<file path="src/rtl/ex_operand_stage.sv">
// ID/EX pipeline register with EX-stage operand forwarding and load-use hazard detection.
module ex_operand_stage #(
    parameter int unsigned XLEN  = 32,
    parameter int unsigned RADDR = 5
) (
    input  logic             clk,
    input  logic             rst_n,
    input  logic             stall_i,
    input  logic             flush_i,
    input  logic             id_valid_i,
    input  logic [XLEN-1:0]  id_pc_i,
    input  logic [XLEN-1:0]  id_rs1_data_i,
    input  logic [XLEN-1:0]  id_rs2_data_i,
    input  logic [XLEN-1:0]  id_imm_i,
    input  logic [RADDR-1:0] id_rs1_i,
    input  logic [RADDR-1:0] id_rs2_i,
    input  logic [RADDR-1:0] id_rd_i,
    input  logic [3:0]       id_alu_sel_i,
    input  logic             id_src1_pc_i,
    input  logic             id_src2_imm_i,
    input  logic             id_reg_write_i,
    input  logic             id_mem_read_i,
    input  logic             exmem_wr_i,
    input  logic [RADDR-1:0] exmem_rd_i,
    input  logic [XLEN-1:0]  exmem_data_i,
    input  logic             memwb_wr_i,
    input  logic [RADDR-1:0] memwb_rd_i,
    input  logic [XLEN-1:0]  memwb_data_i,
    output logic [XLEN-1:0]  src1_o,
    output logic [XLEN-1:0]  src2_o,
    output logic [3:0]       alu_sel_o,
    output logic             ex_valid_o,
    output logic [RADDR-1:0] ex_rd_o,
    output logic             ex_reg_write_o,
    output logic             ex_mem_read_o,
    output logic [XLEN-1:0]  ex_store_data_o,
    output logic             load_use_stall_o
);

    logic             valid_q,     valid_d;
    logic [XLEN-1:0]  pc_q,        pc_d;
    logic [XLEN-1:0]  rs1_data_q,  rs1_data_d;
    logic [XLEN-1:0]  rs2_data_q,  rs2_data_d;
    logic [XLEN-1:0]  imm_q,       imm_d;
    logic [RADDR-1:0] rs1_q,       rs1_d;
    logic [RADDR-1:0] rs2_q,       rs2_d;
    logic [RADDR-1:0] rd_q,        rd_d;
    logic [3:0]       alu_sel_q,   alu_sel_d;
    logic             src1_pc_q,   src1_pc_d;
    logic             src2_imm_q,  src2_imm_d;
    logic             reg_write_q, reg_write_d;
    logic             mem_read_q,  mem_read_d;

    logic [XLEN-1:0]  fwd_rs1;
    logic [XLEN-1:0]  fwd_rs2;
    logic             load_use;

    // Load-use hazard: a valid load in EX whose rd is read by the instruction in ID.
    always_comb begin
        load_use = valid_q && mem_read_q && (rd_q != '0) && id_valid_i
                   && ((rd_q == id_rs1_i) || (rd_q == id_rs2_i));
    end

    // Next-state for the ID/EX register: flush > stall > load-use bubble > capture.
    always_comb begin
        valid_d     = valid_q;
        pc_d        = pc_q;
        rs1_data_d  = rs1_data_q;
        rs2_data_d  = rs2_data_q;
        imm_d       = imm_q;
        rs1_d       = rs1_q;
        rs2_d       = rs2_q;
        rd_d        = rd_q;
        alu_sel_d   = alu_sel_q;
        src1_pc_d   = src1_pc_q;
        src2_imm_d  = src2_imm_q;
        reg_write_d = reg_write_q;
        mem_read_d  = mem_read_q;
        if (flush_i || (!stall_i && load_use)) begin
            // Bubbles clear every field so nothing stale reaches the ALU or forwarding compares.
            valid_d     = 1'b0;
            pc_d        = '0;
            rs1_data_d  = '0;
            rs2_data_d  = '0;
            imm_d       = '0;
            rs1_d       = '0;
            rs2_d       = '0;
            rd_d        = '0;
            alu_sel_d   = '0;
            src1_pc_d   = 1'b0;
            src2_imm_d  = 1'b0;
            reg_write_d = 1'b0;
            mem_read_d  = 1'b0;
        end else if (!stall_i) begin
            valid_d     = id_valid_i;
            pc_d        = id_pc_i;
            rs1_data_d  = id_rs1_data_i;
            rs2_data_d  = id_rs2_data_i;
            imm_d       = id_imm_i;
            rs1_d       = id_rs1_i;
            rs2_d       = id_rs2_i;
            rd_d        = id_rd_i;
            alu_sel_d   = id_alu_sel_i;
            src1_pc_d   = id_src1_pc_i;
            src2_imm_d  = id_src2_imm_i;
            reg_write_d = id_reg_write_i && id_valid_i;
            mem_read_d  = id_mem_read_i && id_valid_i;
        end
    end

    // ID/EX state register.
    always_ff @(posedge clk or negedge rst_n) begin
        if (!rst_n) begin
            valid_q     <= 1'b0;
            pc_q        <= '0;
            rs1_data_q  <= '0;
            rs2_data_q  <= '0;
            imm_q       <= '0;
            rs1_q       <= '0;
            rs2_q       <= '0;
            rd_q        <= '0;
            alu_sel_q   <= '0;
            src1_pc_q   <= 1'b0;
            src2_imm_q  <= 1'b0;
            reg_write_q <= 1'b0;
            mem_read_q  <= 1'b0;
        end else begin
            valid_q     <= valid_d;
            pc_q        <= pc_d;
            rs1_data_q  <= rs1_data_d;
            rs2_data_q  <= rs2_data_d;
            imm_q       <= imm_d;
            rs1_q       <= rs1_d;
            rs2_q       <= rs2_d;
            rd_q        <= rd_d;
            alu_sel_q   <= alu_sel_d;
            src1_pc_q   <= src1_pc_d;
            src2_imm_q  <= src2_imm_d;
            reg_write_q <= reg_write_d;
            mem_read_q  <= mem_read_d;
        end
    end

    // Forwarding: EX/MEM beats MEM/WB; x0 always reads the captured value.
    always_comb begin
        fwd_rs1 = rs1_data_q;
        if (exmem_wr_i && (exmem_rd_i != '0) && (exmem_rd_i == rs1_q)) begin
            fwd_rs1 = exmem_data_i;
        end else if (memwb_wr_i && (memwb_rd_i != '0) && (memwb_rd_i == rs1_q)) begin
            fwd_rs1 = memwb_data_i;
        end
        fwd_rs2 = rs2_data_q;
        if (exmem_wr_i && (exmem_rd_i != '0) && (exmem_rd_i == rs2_q)) begin
            fwd_rs2 = exmem_data_i;
        end else if (memwb_wr_i && (memwb_rd_i != '0) && (memwb_rd_i == rs2_q)) begin
            fwd_rs2 = memwb_data_i;
        end
    end

    // Operand select and EX-stage outputs, driven straight into the ALU.
    always_comb begin
        src1_o           = src1_pc_q  ? pc_q  : fwd_rs1;
        src2_o           = src2_imm_q ? imm_q : fwd_rs2;
        ex_store_data_o  = fwd_rs2;
        alu_sel_o        = alu_sel_q;
        ex_valid_o       = valid_q;
        ex_rd_o          = rd_q;
        ex_reg_write_o   = reg_write_q && valid_q;
        ex_mem_read_o    = mem_read_q && valid_q;
        load_use_stall_o = load_use;
    end

endmodule

</file>
<file path="config.mk">
export PLATFORM = ihp-sg13g2
export DESIGN_NAME = ex_operand_stage
export DESIGN_NICKNAME = d
export VERILOG_FILES = /design/src/rtl/ex_operand_stage.sv
export SDC_FILE = /design/constraint.sdc
export NUM_CORES = 1
export LEC_CHECK = 0
export BUFFER_PORTS_ARGS = -buffer_cell sg13g2_buf_4
export CAP_MARGIN = 40
export CORE_ASPECT_RATIO = 1.1
export CORE_UTILIZATION = 35
export CTS_CLUSTER_DIAMETER = 150
export DETAILED_ROUTE_END_ITERATION = 8
export HOLD_SLACK_MARGIN = 0.03
export PLACE_DENSITY = 0.59
export SLEW_MARGIN = 20
export SYNTH_ARGS = -nofsm -noshare
export SYNTH_HDL_FRONTEND = slang
export SYNTH_SLANG_ARGS = --single-unit
</file>
<file path="constraint.sdc">
create_clock -name clk -period 2 [get_ports clk]
set_clock_uncertainty 0.2 [all_clocks]
set_input_delay 0.2 -clock clk [delete_from_list [all_inputs] [get_ports clk]]
set_output_delay 0.2 -clock clk [all_outputs]
set_load 0.05 [all_outputs]
</file>
-- Yosys cells after proc, flatten, opt, wreduce, memory -nomap -nowiden
Index checks and enable logic that the tools add are counted.
- bits of input ports: 232
- word-level logic and storage cells: 72
- flip-flop bits (word level): 152
- output and inout port bits: 109
- equal/unequal tests: 7
- muxes and demuxes: 32
- reductions and logical operators: 20
- operators by type and width (kind ; number):
    32-bit 2-to-1 mux ; 14
    5-bit == test ; 6
    5-bit 2-to-1 mux ; 6
    5-bit nonzero test ; 3
    1-bit logical AND ; 14
    1-bit 2-to-1 mux ; 10
    4-bit 2-to-1 mux ; 2
    1-bit logical OR ; 2
    2-bit by 1-bit != test with 1-bit output, second input constant ; 1
    1-bit logical NOT ; 1

-- Logic depth before layout (Yosys ltp)
Gate-level depths: netlist (run 1).
- word-level depth: 7
- gate-level depth with buffers: 8
- mapped depth without buffers: 5

-- Worst setup path after synthesis (run 1)
No wires, ideal clock.
- path type: input-to-output
- start: in memwb_rd_i[1]
- end: out src1_o[10]
- required time: 1600 ps
- slack: 150 ps
- buffers on the path: 2
- arrival: 1450 ps
- cell stages on the path: 7
- cells stage by stage: xor2_1 > nor4_2 > nand4_1 > buf_4 > buf_16 > mux2_1 > a221oi_1
- cells in the longest elaborated chain, start to end: 6
- elaborated cells between the ends (all ways): 7
- classes of those cells: 1 x eq/ne; 3 x mux; 3 x reduce/logical
- ends and longest elaborated chain (item ; RTL line ; source):
    start, declared ; 27 ; input logic [RADDR-1:0] memwb_rd_i,
    5-bit nonzero test ; 149 ; end else if (memwb_wr_i && (memwb_rd_i != '0) && (memwb_rd_i == rs1_q)) begin
    1-bit logical AND ; 149 ;
    1-bit logical AND * ; 149 ;
    32-bit 2-to-1 mux * ; 149 ;
    32-bit 2-to-1 mux * ; 147 ; if (exmem_wr_i && (exmem_rd_i != '0) && (exmem_rd_i == rs1_q)) begin
    32-bit 2-to-1 mux * ; 162 ; src1_o = src1_pc_q ? pc_q : fwd_rs1;
    end, declared ; 29 ; output logic [XLEN-1:0] src1_o,
Mark *: on every way between the ends. The rest lies on a longest branch, timed or not.

-- Worst setup path after layout (run 1)
- start: reg rs1_q[1]
- end: out src1_o[3]
- cells in the longest elaborated chain, start to end: 5
- elaborated cells between the ends (all ways): 7
- classes of those cells: 2 x eq/ne; 3 x mux; 2 x reduce/logical
- ends and longest elaborated chain (item ; RTL line ; source):
    start, declared ; 45 ; logic [RADDR-1:0] rs1_q, rs1_d;
    start signal, assigned ; 133 ; rs1_q <= rs1_d;
    5-bit == test ; 149 ;
    1-bit logical AND ; 149 ;
    32-bit 2-to-1 mux ; 149 ;
    32-bit 2-to-1 mux * ; 147 ;
    32-bit 2-to-1 mux * ; 162 ;
Marks and branches as above.

==> flow_metrics.py, run 1 <==
metrics = {
    "sta": {
        "hold_violations": 0,
        "min_period_ps": 2181,
        "maxSlewHeadroom_pct": 88.99,
        "tightestPinTransition_ps": 276.0,
        "rsz0062_at_grt": "yes",
        "min_period_over_period_pct": 109.1,
        "drv_fanout": 1,
        "setup_ws_ps": -181.3,
        "drv_slew": 0,
        "setup_tns_ps": -7285,
        "setup_viol": 90,
        "fmax_mhz": 458.4,
    },
    "floorplan": {
        "core_mm2": 0.04768,
        "die_h_um": 266.6,
        "io_pins": 341,
        "start_util_pct": 35.80,
        "dieArea_mm2": 0.06547,
        "taps": 0,
        "die_w_um": 245.6,
        "rows": 60,
    },
    "placed_design": {
        "place_congestion": 0.6112,
        "place_area_mm2": 0.02239,
        "port_buffers": 340,
        "hpwl_um": 47380,
    },
    "cts": {
        "cts_buffers": 49,
        "clk_latency_ps": 370,
        "cts_tree": "done",
        "htreeDepth": 5,
        "cts.path.max_buffers": 3,
        "cts.sinks": 152,
        "clk_pin_slew_worst_paths_ps": 30,
        "root_buffer": "buf_8",
    },
    "worst_hold_path": {
        "hold_class": "reg -> reg",
    },
    "logic_synthesis": {
        "synth_flop_cell": "dfrbpq_1",
        "yosysTopAreaCellShare_pct": 43.62,
        "yosys_register_bits": 152,
        "synthMostInstantiatedCell": "nand2_1",
        "synth_area_leaders": "dfrbpq_1 (44%), nand2_1 (14%), o21ai_1 (11%)",
        "synth-seq-area-share_pct": 43.62,
        "syn_inst": 1206,
        "synth_compound_area_share_pct": 19.41,
        "synthSimpleGateAreaFrac_pct": 19.92,
        "syn_area_mm2": 0.01707,
        "synth_cell_types": 28,
        "synth_area_leader_cell": "dfrbpq_1",
        "yosys-top-cells-count": "nand2_1 (318), o21ai_1 (216), dfrbpq_1 (152), inv_1 (132), nor3_1 (67)",
        "syn_area_per_cell_um2": 14.15,
        "synth_comb_area_leader": "simple AND/OR/NAND/NOR gates",
        "synth-xor-area-share_pct": 2.466,
        "ys_warn_count": 1,
        "synthesis.nets": 1438,
        "synth_mux_area_share_pct": 3.401,
    },
    "final_layout": {
        "diodes": 0,
        "nets": 2111,
        "fin_util_pct": 57.91,
        "synthToLayoutAreaGrowth_pct": 61.76,
        "fillerInstances": 2550,
        "final_cell_area_mm2": 0.02761,
        "drive_gt1_share_pct": 26.74,
    },
    "setup_path": {
        "crit_path_end_kind": "primary output",
        "critPathBufInv": 4,
        "path_cells": "xor2_1 > nor4_2 > nand4_1 > buf_2 > buf_8 > buf_1 > mux2_1 > a221oi_1 > buf_4",
        "critical_path_peak_fanout": 7,
        "crit_arrival_ps": 1780,
        "required_ps": 1600,
        "start_kind": "register",
        "crit_path_top_delay_cell": "a221oi_1",
        "path_delay_family": "buffers and inverters",
        "crit_path_max_incr_delay_ps": 200,
        "critical_path_class": "reg -> out",
    },
    "grt": {
        "grt_antenna_before_repair": 0,
        "grt_pass1_wl_um": 86790,
        "grt_pass1_vias": 11270,
        "grt_max_degree": 17,
        "grt_use_total_pct": 11.73,
        "overflow": 0,
    },
    "power_and_ir_drop": {
        "pwr_density_cell_mw_per_mm2": 348.1,
        "seqPwrFrac_pct": 45.6,
        "p_sw_mw": 2.072,
        "pwr-share-clk_pct": 36.1,
        "internal_power_mw": 7.538,
        "p_leak_nw": 1518,
        "irDropWorstVdd_mv": 9.022,
        "power_frac_comb_pct": 18.3,
        "finalPower_mw": 9.611,
        "switching_share_pct": 21.56,
    },
    "status": {
        "failed_checks": "max-fanout violations, negative setup slack",
        "outcome": "complete, but fails checks",
    },
    "flow_run": {
        "maxCapViolCount": 0,
    },
    "route": {
        "num_vias": 11050,
        "vias_per_cell": 5.861,
        "detail-route-antenna-nets": 0,
        "wirelength_um": 59620,
        "first_pass_iters": 5,
        "remaining_drc_errors": 0,
        "wl_per_cell_um": 31.63,
        "drt_iter0_drc": 758,
    },
}
[cell usage in the layout, fill, tap and decap left out, types with 62 or more instances in the layout]
cell type / Yosys / layout
nand2_1: 318 / 318
inv_1: 132 / 139
o21ai_1: 216 / 216
a221oi_1: 65 / 65
dlygate4sd3_1: 0 / 158
nor3_1: 67 / 64
dfrbpq_1: 152 / 141
buf_4: 9 / 341
buf_1: 65 / 157
buf_8: 13 / 62
[worst register-to-register path, stage delays in order (launching register included)]
cell           delay [ps]
dfrbpq_1              230
xor2_1                130
nor3_1                110
a22oi_1               110
nor2_2                100
buf_4                 140
buf_1                 130
buf_2                 150
o21ai_1                80
dlygate4sd3_1         380
[worst paths after layout]
check                      slack (ps)  startpoint              to  cells past startpoint
max                              -180    rs1_q[1]       src1_o[3]                      9
min                                80    imm_q[0]        imm_q[0]                      2
max reg2reg                       130  ex_rd_o[0]        pc_q[14]                      9
min reg2reg                        80    imm_q[0]        imm_q[0]                      2
max in group asynchronous         760       rst_n   rs1_data_q[5]                      4
min in group asynchronous         350       rst_n  rs1_data_q[10]                      3
[flip-flops by register name, indices dropped and copies added, names as in the netlist]
signal and cells:
ex_valid_o 1, ex_rd_o 5, rs2_q 5, rs1_q 5, src2_imm_q 1, imm_q 32, mem_read_q 1, rs2_data_q 32
alu_sel_o 4, rs1_data_q 32, pc_q 32, reg_write_q 1, src1_pc_q 1
[layer usage]
layer / routed length (µm) / up-vias / share of wire [%] / track usage, %
Metal5: 145 / - / 0.24 / 0.06813
Metal4: 2310 / 6 / 3.9 / 0.2041
Metal2: 31830 / 5203 / 53 / 30.44
Metal3: 25330 / 324 / 42 / 17.58
Metal1: - / 5515 / - / -
[stage by stage]
stage / hold WS [ps] / worst slack [ps] / std cells
6_report: 80.99 / -181.3 / 1885
5_1_grt: 94.78 / -270.3 / 1885
4_1_cts: 83.18 / -149.5 / 1868
3_5_place_dp: 75.89 / -9.209 / 1635
3_3_place_gp: 72.76 / 27.27 / 1635
2_1_floorplan: 61.11 / 149.9 / 1206
[power by group through the flow]
stage          Combinational, mW  Clock (mW)  Sequential, mW
2_1_floorplan              0.707           0            4.40
3_3_place_gp                1.44           0            4.41
3_5_place_dp                1.45           0            4.41
4_1_cts                     1.70        3.48            4.38
5_1_grt                     1.86        3.64            4.40
6_report                    1.76        3.46            4.38
[kinds of logic after synthesis]
family,count (synthesis)
AND/OR/NAND/NOR,429
AO/OA/AOI/OAI,326
buffers and inverters,238
flip-flops,152
multiplexers,32
XOR/XNOR,29
[final cells by class]
class,instances,area (µm²),area share [%]
Timing Repair Buffer,728,10030,36.34
Multi-Input combinational cell,816,7844,28.41
Sequential cell,152,7466,27.04
Clock buffer,49,1504,5.448
Inverter,132,720.3,2.609
Clock inverter,8,43.55,0.1577
[repair_timing]
action                                  CTS  global route
endpoints found under the setup margin   97            98
hold buffers                            158             0
hold endpoints to repair                157             0
pin swaps                               104            22
resized for setup                        73            45
setup buffers                            18            17
(Power assumes the default switching activity.)
==> run 2: changes to the inputs <==
--- a/config.mk
+++ b/config.mk
@@ -9,4 +9,5 @@
 export CAP_MARGIN = 40
 export CORE_ASPECT_RATIO = 1.1
+export CORE_MARGIN = 30
 export CORE_UTILIZATION = 35
 export CTS_CLUSTER_DIAMETER = 150
@@ -14,4 +15,5 @@
 export HOLD_SLACK_MARGIN = 0.03
 export PLACE_DENSITY = 0.59
+export RECOVER_POWER = 100
 export SLEW_MARGIN = 20
 export SYNTH_ARGS = -nofsm -noshare
==> constraint.sdc (replaced) <==
create_clock -name clk -period 2 [get_ports clk]
set_clock_uncertainty 0.2 [all_clocks]
set_input_delay 0.2 -clock clk [delete_from_list [all_inputs] [get_ports clk]]
set_output_delay 0.2 -clock clk [all_outputs]
set_load 0.01 [all_outputs]
==> run 2 against run 1 <==
Compared with the run above:
- the flow still finishes with violations (max-fanout violations, negative setup slack)
- setup slack worse by 8.2 ps
- first-iteration DRC count is 9.5% lower
- maximum frequency is 0.37% lower
- routed wire length is 10% higher
- sequential share of layout area is 0.29 points lower
- sequential power hardly changed
- register-to-register slack worse by 50 ps
- critical path depth is 1 higher
- combinational power is 15% lower
- clock-buffer cell count stayed put
- via count is 3.4% higher
- critical path type unchanged
- largest power group unchanged
==> flow_metrics.py, run 2 (synthesized netlist as in run 1, its figures left out) <==
metrics = {
    "grt": {
        "grt_max_degree": 17,
        "grt_use_total_pct": 10.68,
        "grt_pass1_wl_um": 92490,
        "grt_antenna_before_repair": 0,
        "overflow": 0,
        "grt_pass1_vias": 11510,
    },
    "setup_path": {
        "crit_arrival_ps": 1790,
        "critical_path_class": "reg -> out",
        "critical_path_peak_fanout": 6,
        "required_ps": 1600,
        "start_kind": "register",
        "crit_path_end_kind": "primary output",
    },
    "final_layout": {
        "synthToLayoutAreaGrowth_pct": 63.47,
        "diodes": 0,
        "nets": 2139,
        "final_common_cell": "buf_4",
        "fillerInstances": 2657,
        "final_cells": 1913,
        "drive_gt1_share_pct": 24.62,
        "layout_common_cells": "buf_4 (340), nand2_1 (318), o21ai_1 (216)",
    },
    "cts": {
        "clk_latency_ps": 390,
        "clk_pin_slew_worst_paths_ps": 30,
        "htreeDepth": 5,
        "cts_tree": "done",
        "cts.sinks": 152,
        "root_buffer": "buf_8",
        "cts_buffers": 49,
        "cts.path.max_buffers": 3,
    },
    "floorplan": {
        "die_h_um": 291.6,
        "taps": 0,
        "start_util_pct": 35.21,
        "rows": 61,
        "io_pins": 341,
        "core_mm2": 0.04848,
        "die_w_um": 270.6,
        "dieArea_mm2": 0.07890,
    },
    "route": {
        "drt-metal2-wl_um": 33750,
        "vias_per_cell": 5.974,
        "wl_per_cell_um": 34.33,
        "detail-route-antenna-nets": 0,
        "metal4_length_um": 2885,
        "wirelength_um": 65670,
        "drt_iter0_drc": 686,
        "wl_metal3_um": 29030,
        "remaining_drc_errors": 0,
        "highest_layer": "Metal5",
        "num_vias": 11430,
        "first_pass_iters": 5,
    },
    "sta": {
        "setup_viol": 97,
        "hold_violations": 0,
        "drv_slew": 0,
        "setup_tns_ps": -8662,
        "maxSlewHeadroom_pct": 81.25,
        "setup_ws_ps": -189.5,
        "rsz0062_at_grt": "yes",
        "tightestPinTransition_ps": 470.1,
        "fmax_mhz": 456.7,
        "min_period_over_period_pct": 109.5,
        "drv_fanout": 1,
        "min_period_ps": 2189,
    },
    "flow_run": {
        "maxCapViolCount": 0,
    },
    "placed_design": {
        "port_buffers": 340,
        "place_congestion": 0.6048,
        "placed_cells_incl_taps": 1640,
        "hpwl_um": 52130,
    },
    "power_and_ir_drop": {
        "pwr_density_cell_mw_per_mm2": 335.9,
        "irDropWorstVdd_mv": 12.65,
        "p_leak_nw": 1540,
    },
    "worst_hold_path": {
        "hold_class": "reg -> reg",
    },
    "status": {
        "failed_checks": "max-fanout violations, negative setup slack",
        "outcome": "complete, but fails checks",
    },
}
## run 2: path summary, 6_finish.rpt
kind / startpoint / endpoint / slack, ps / cells past startpoint
min in group asynchronous: rst_n / pc_q[19] / 610 / 3
hold / removal: pc_q[15] / pc_q[15] / 80 / 2
setup reg to reg: ex_rd_o[0] / ex_rd_o[4] / 80 / 8
hold reg to reg: pc_q[15] / pc_q[15] / 80 / 2
setup / recovery: rs2_q[1] / src2_o[1] / -190 / 10
max in group asynchronous: rst_n / rs2_q[1] / 430 / 5
## run 2: metrics by stage
step / setup WS, ps / power, mW / cell area, µm² / util, % / hold slack (ps)
floorplan: 503.5 / 4.839 / 17070 / - / 61.11
global placement: 99.65 / 5.600 / 22410 / 46.23 / 71.14
detailed placement: 45.30 / 5.610 / 22410 / 46.23 / 75.06
CTS: -148.4 / 9.353 / 27580 / 56.88 / 82.41
global route: -301.0 / 9.659 / 27900 / 57.56 / 85.45
finish: -189.5 / 9.373 / 27900 / 57.56 / 78.04
## run 2: area by class of cell
| type | count | area (µm²) | share of cell area (%) |
|---|---|---|---|
| clock buffers | 49 | 1504 | 5.390 |
| clock inverters | 8 | 43.55 | 0.1561 |
| inverters | 132 | 718.5 | 2.575 |
| multi-input cells | 816 | 7769 | 27.84 |
| flip-flops and latches | 152 | 7464 | 26.75 |
| repair buffers | 756 | 10400 | 37.28 |
## run 2: critical path: stages (launching register included)
cell and delay [ps]:
dfrbpq_2 190, buf_1 80, or2_1 100, a221oi_1 190
and2_2 200, buf_8 110, buf_8 70, a221oi_1 30
buf_2 110, o21ai_1 180, buf_4 160
## run 2: report_power, final
part	switching (mW)	internal [mW]	total, mW
Clock	1.11	2.38	3.50
Combinational	0.664	0.831	1.50
Sequential	0.0696	4.31	4.38
## run 2: routing by layer
metal | global-route usage, % | up-vias
Metal3 | 16.85 | 389
Metal2 | 26.54 | 5462
Metal5 | 0 | -
Metal1 | - | 5572
Metal4 | 0.3485 | 6
## run 2: timing repair
action / CTS / global route
resized for setup: 97 / 44
pin swaps: 105 / 34
setup buffers: 26 / 20
hold buffers: 171 / 0
endpoints found under the setup margin: 97 / 97
hold endpoints to repair: 162 / 0
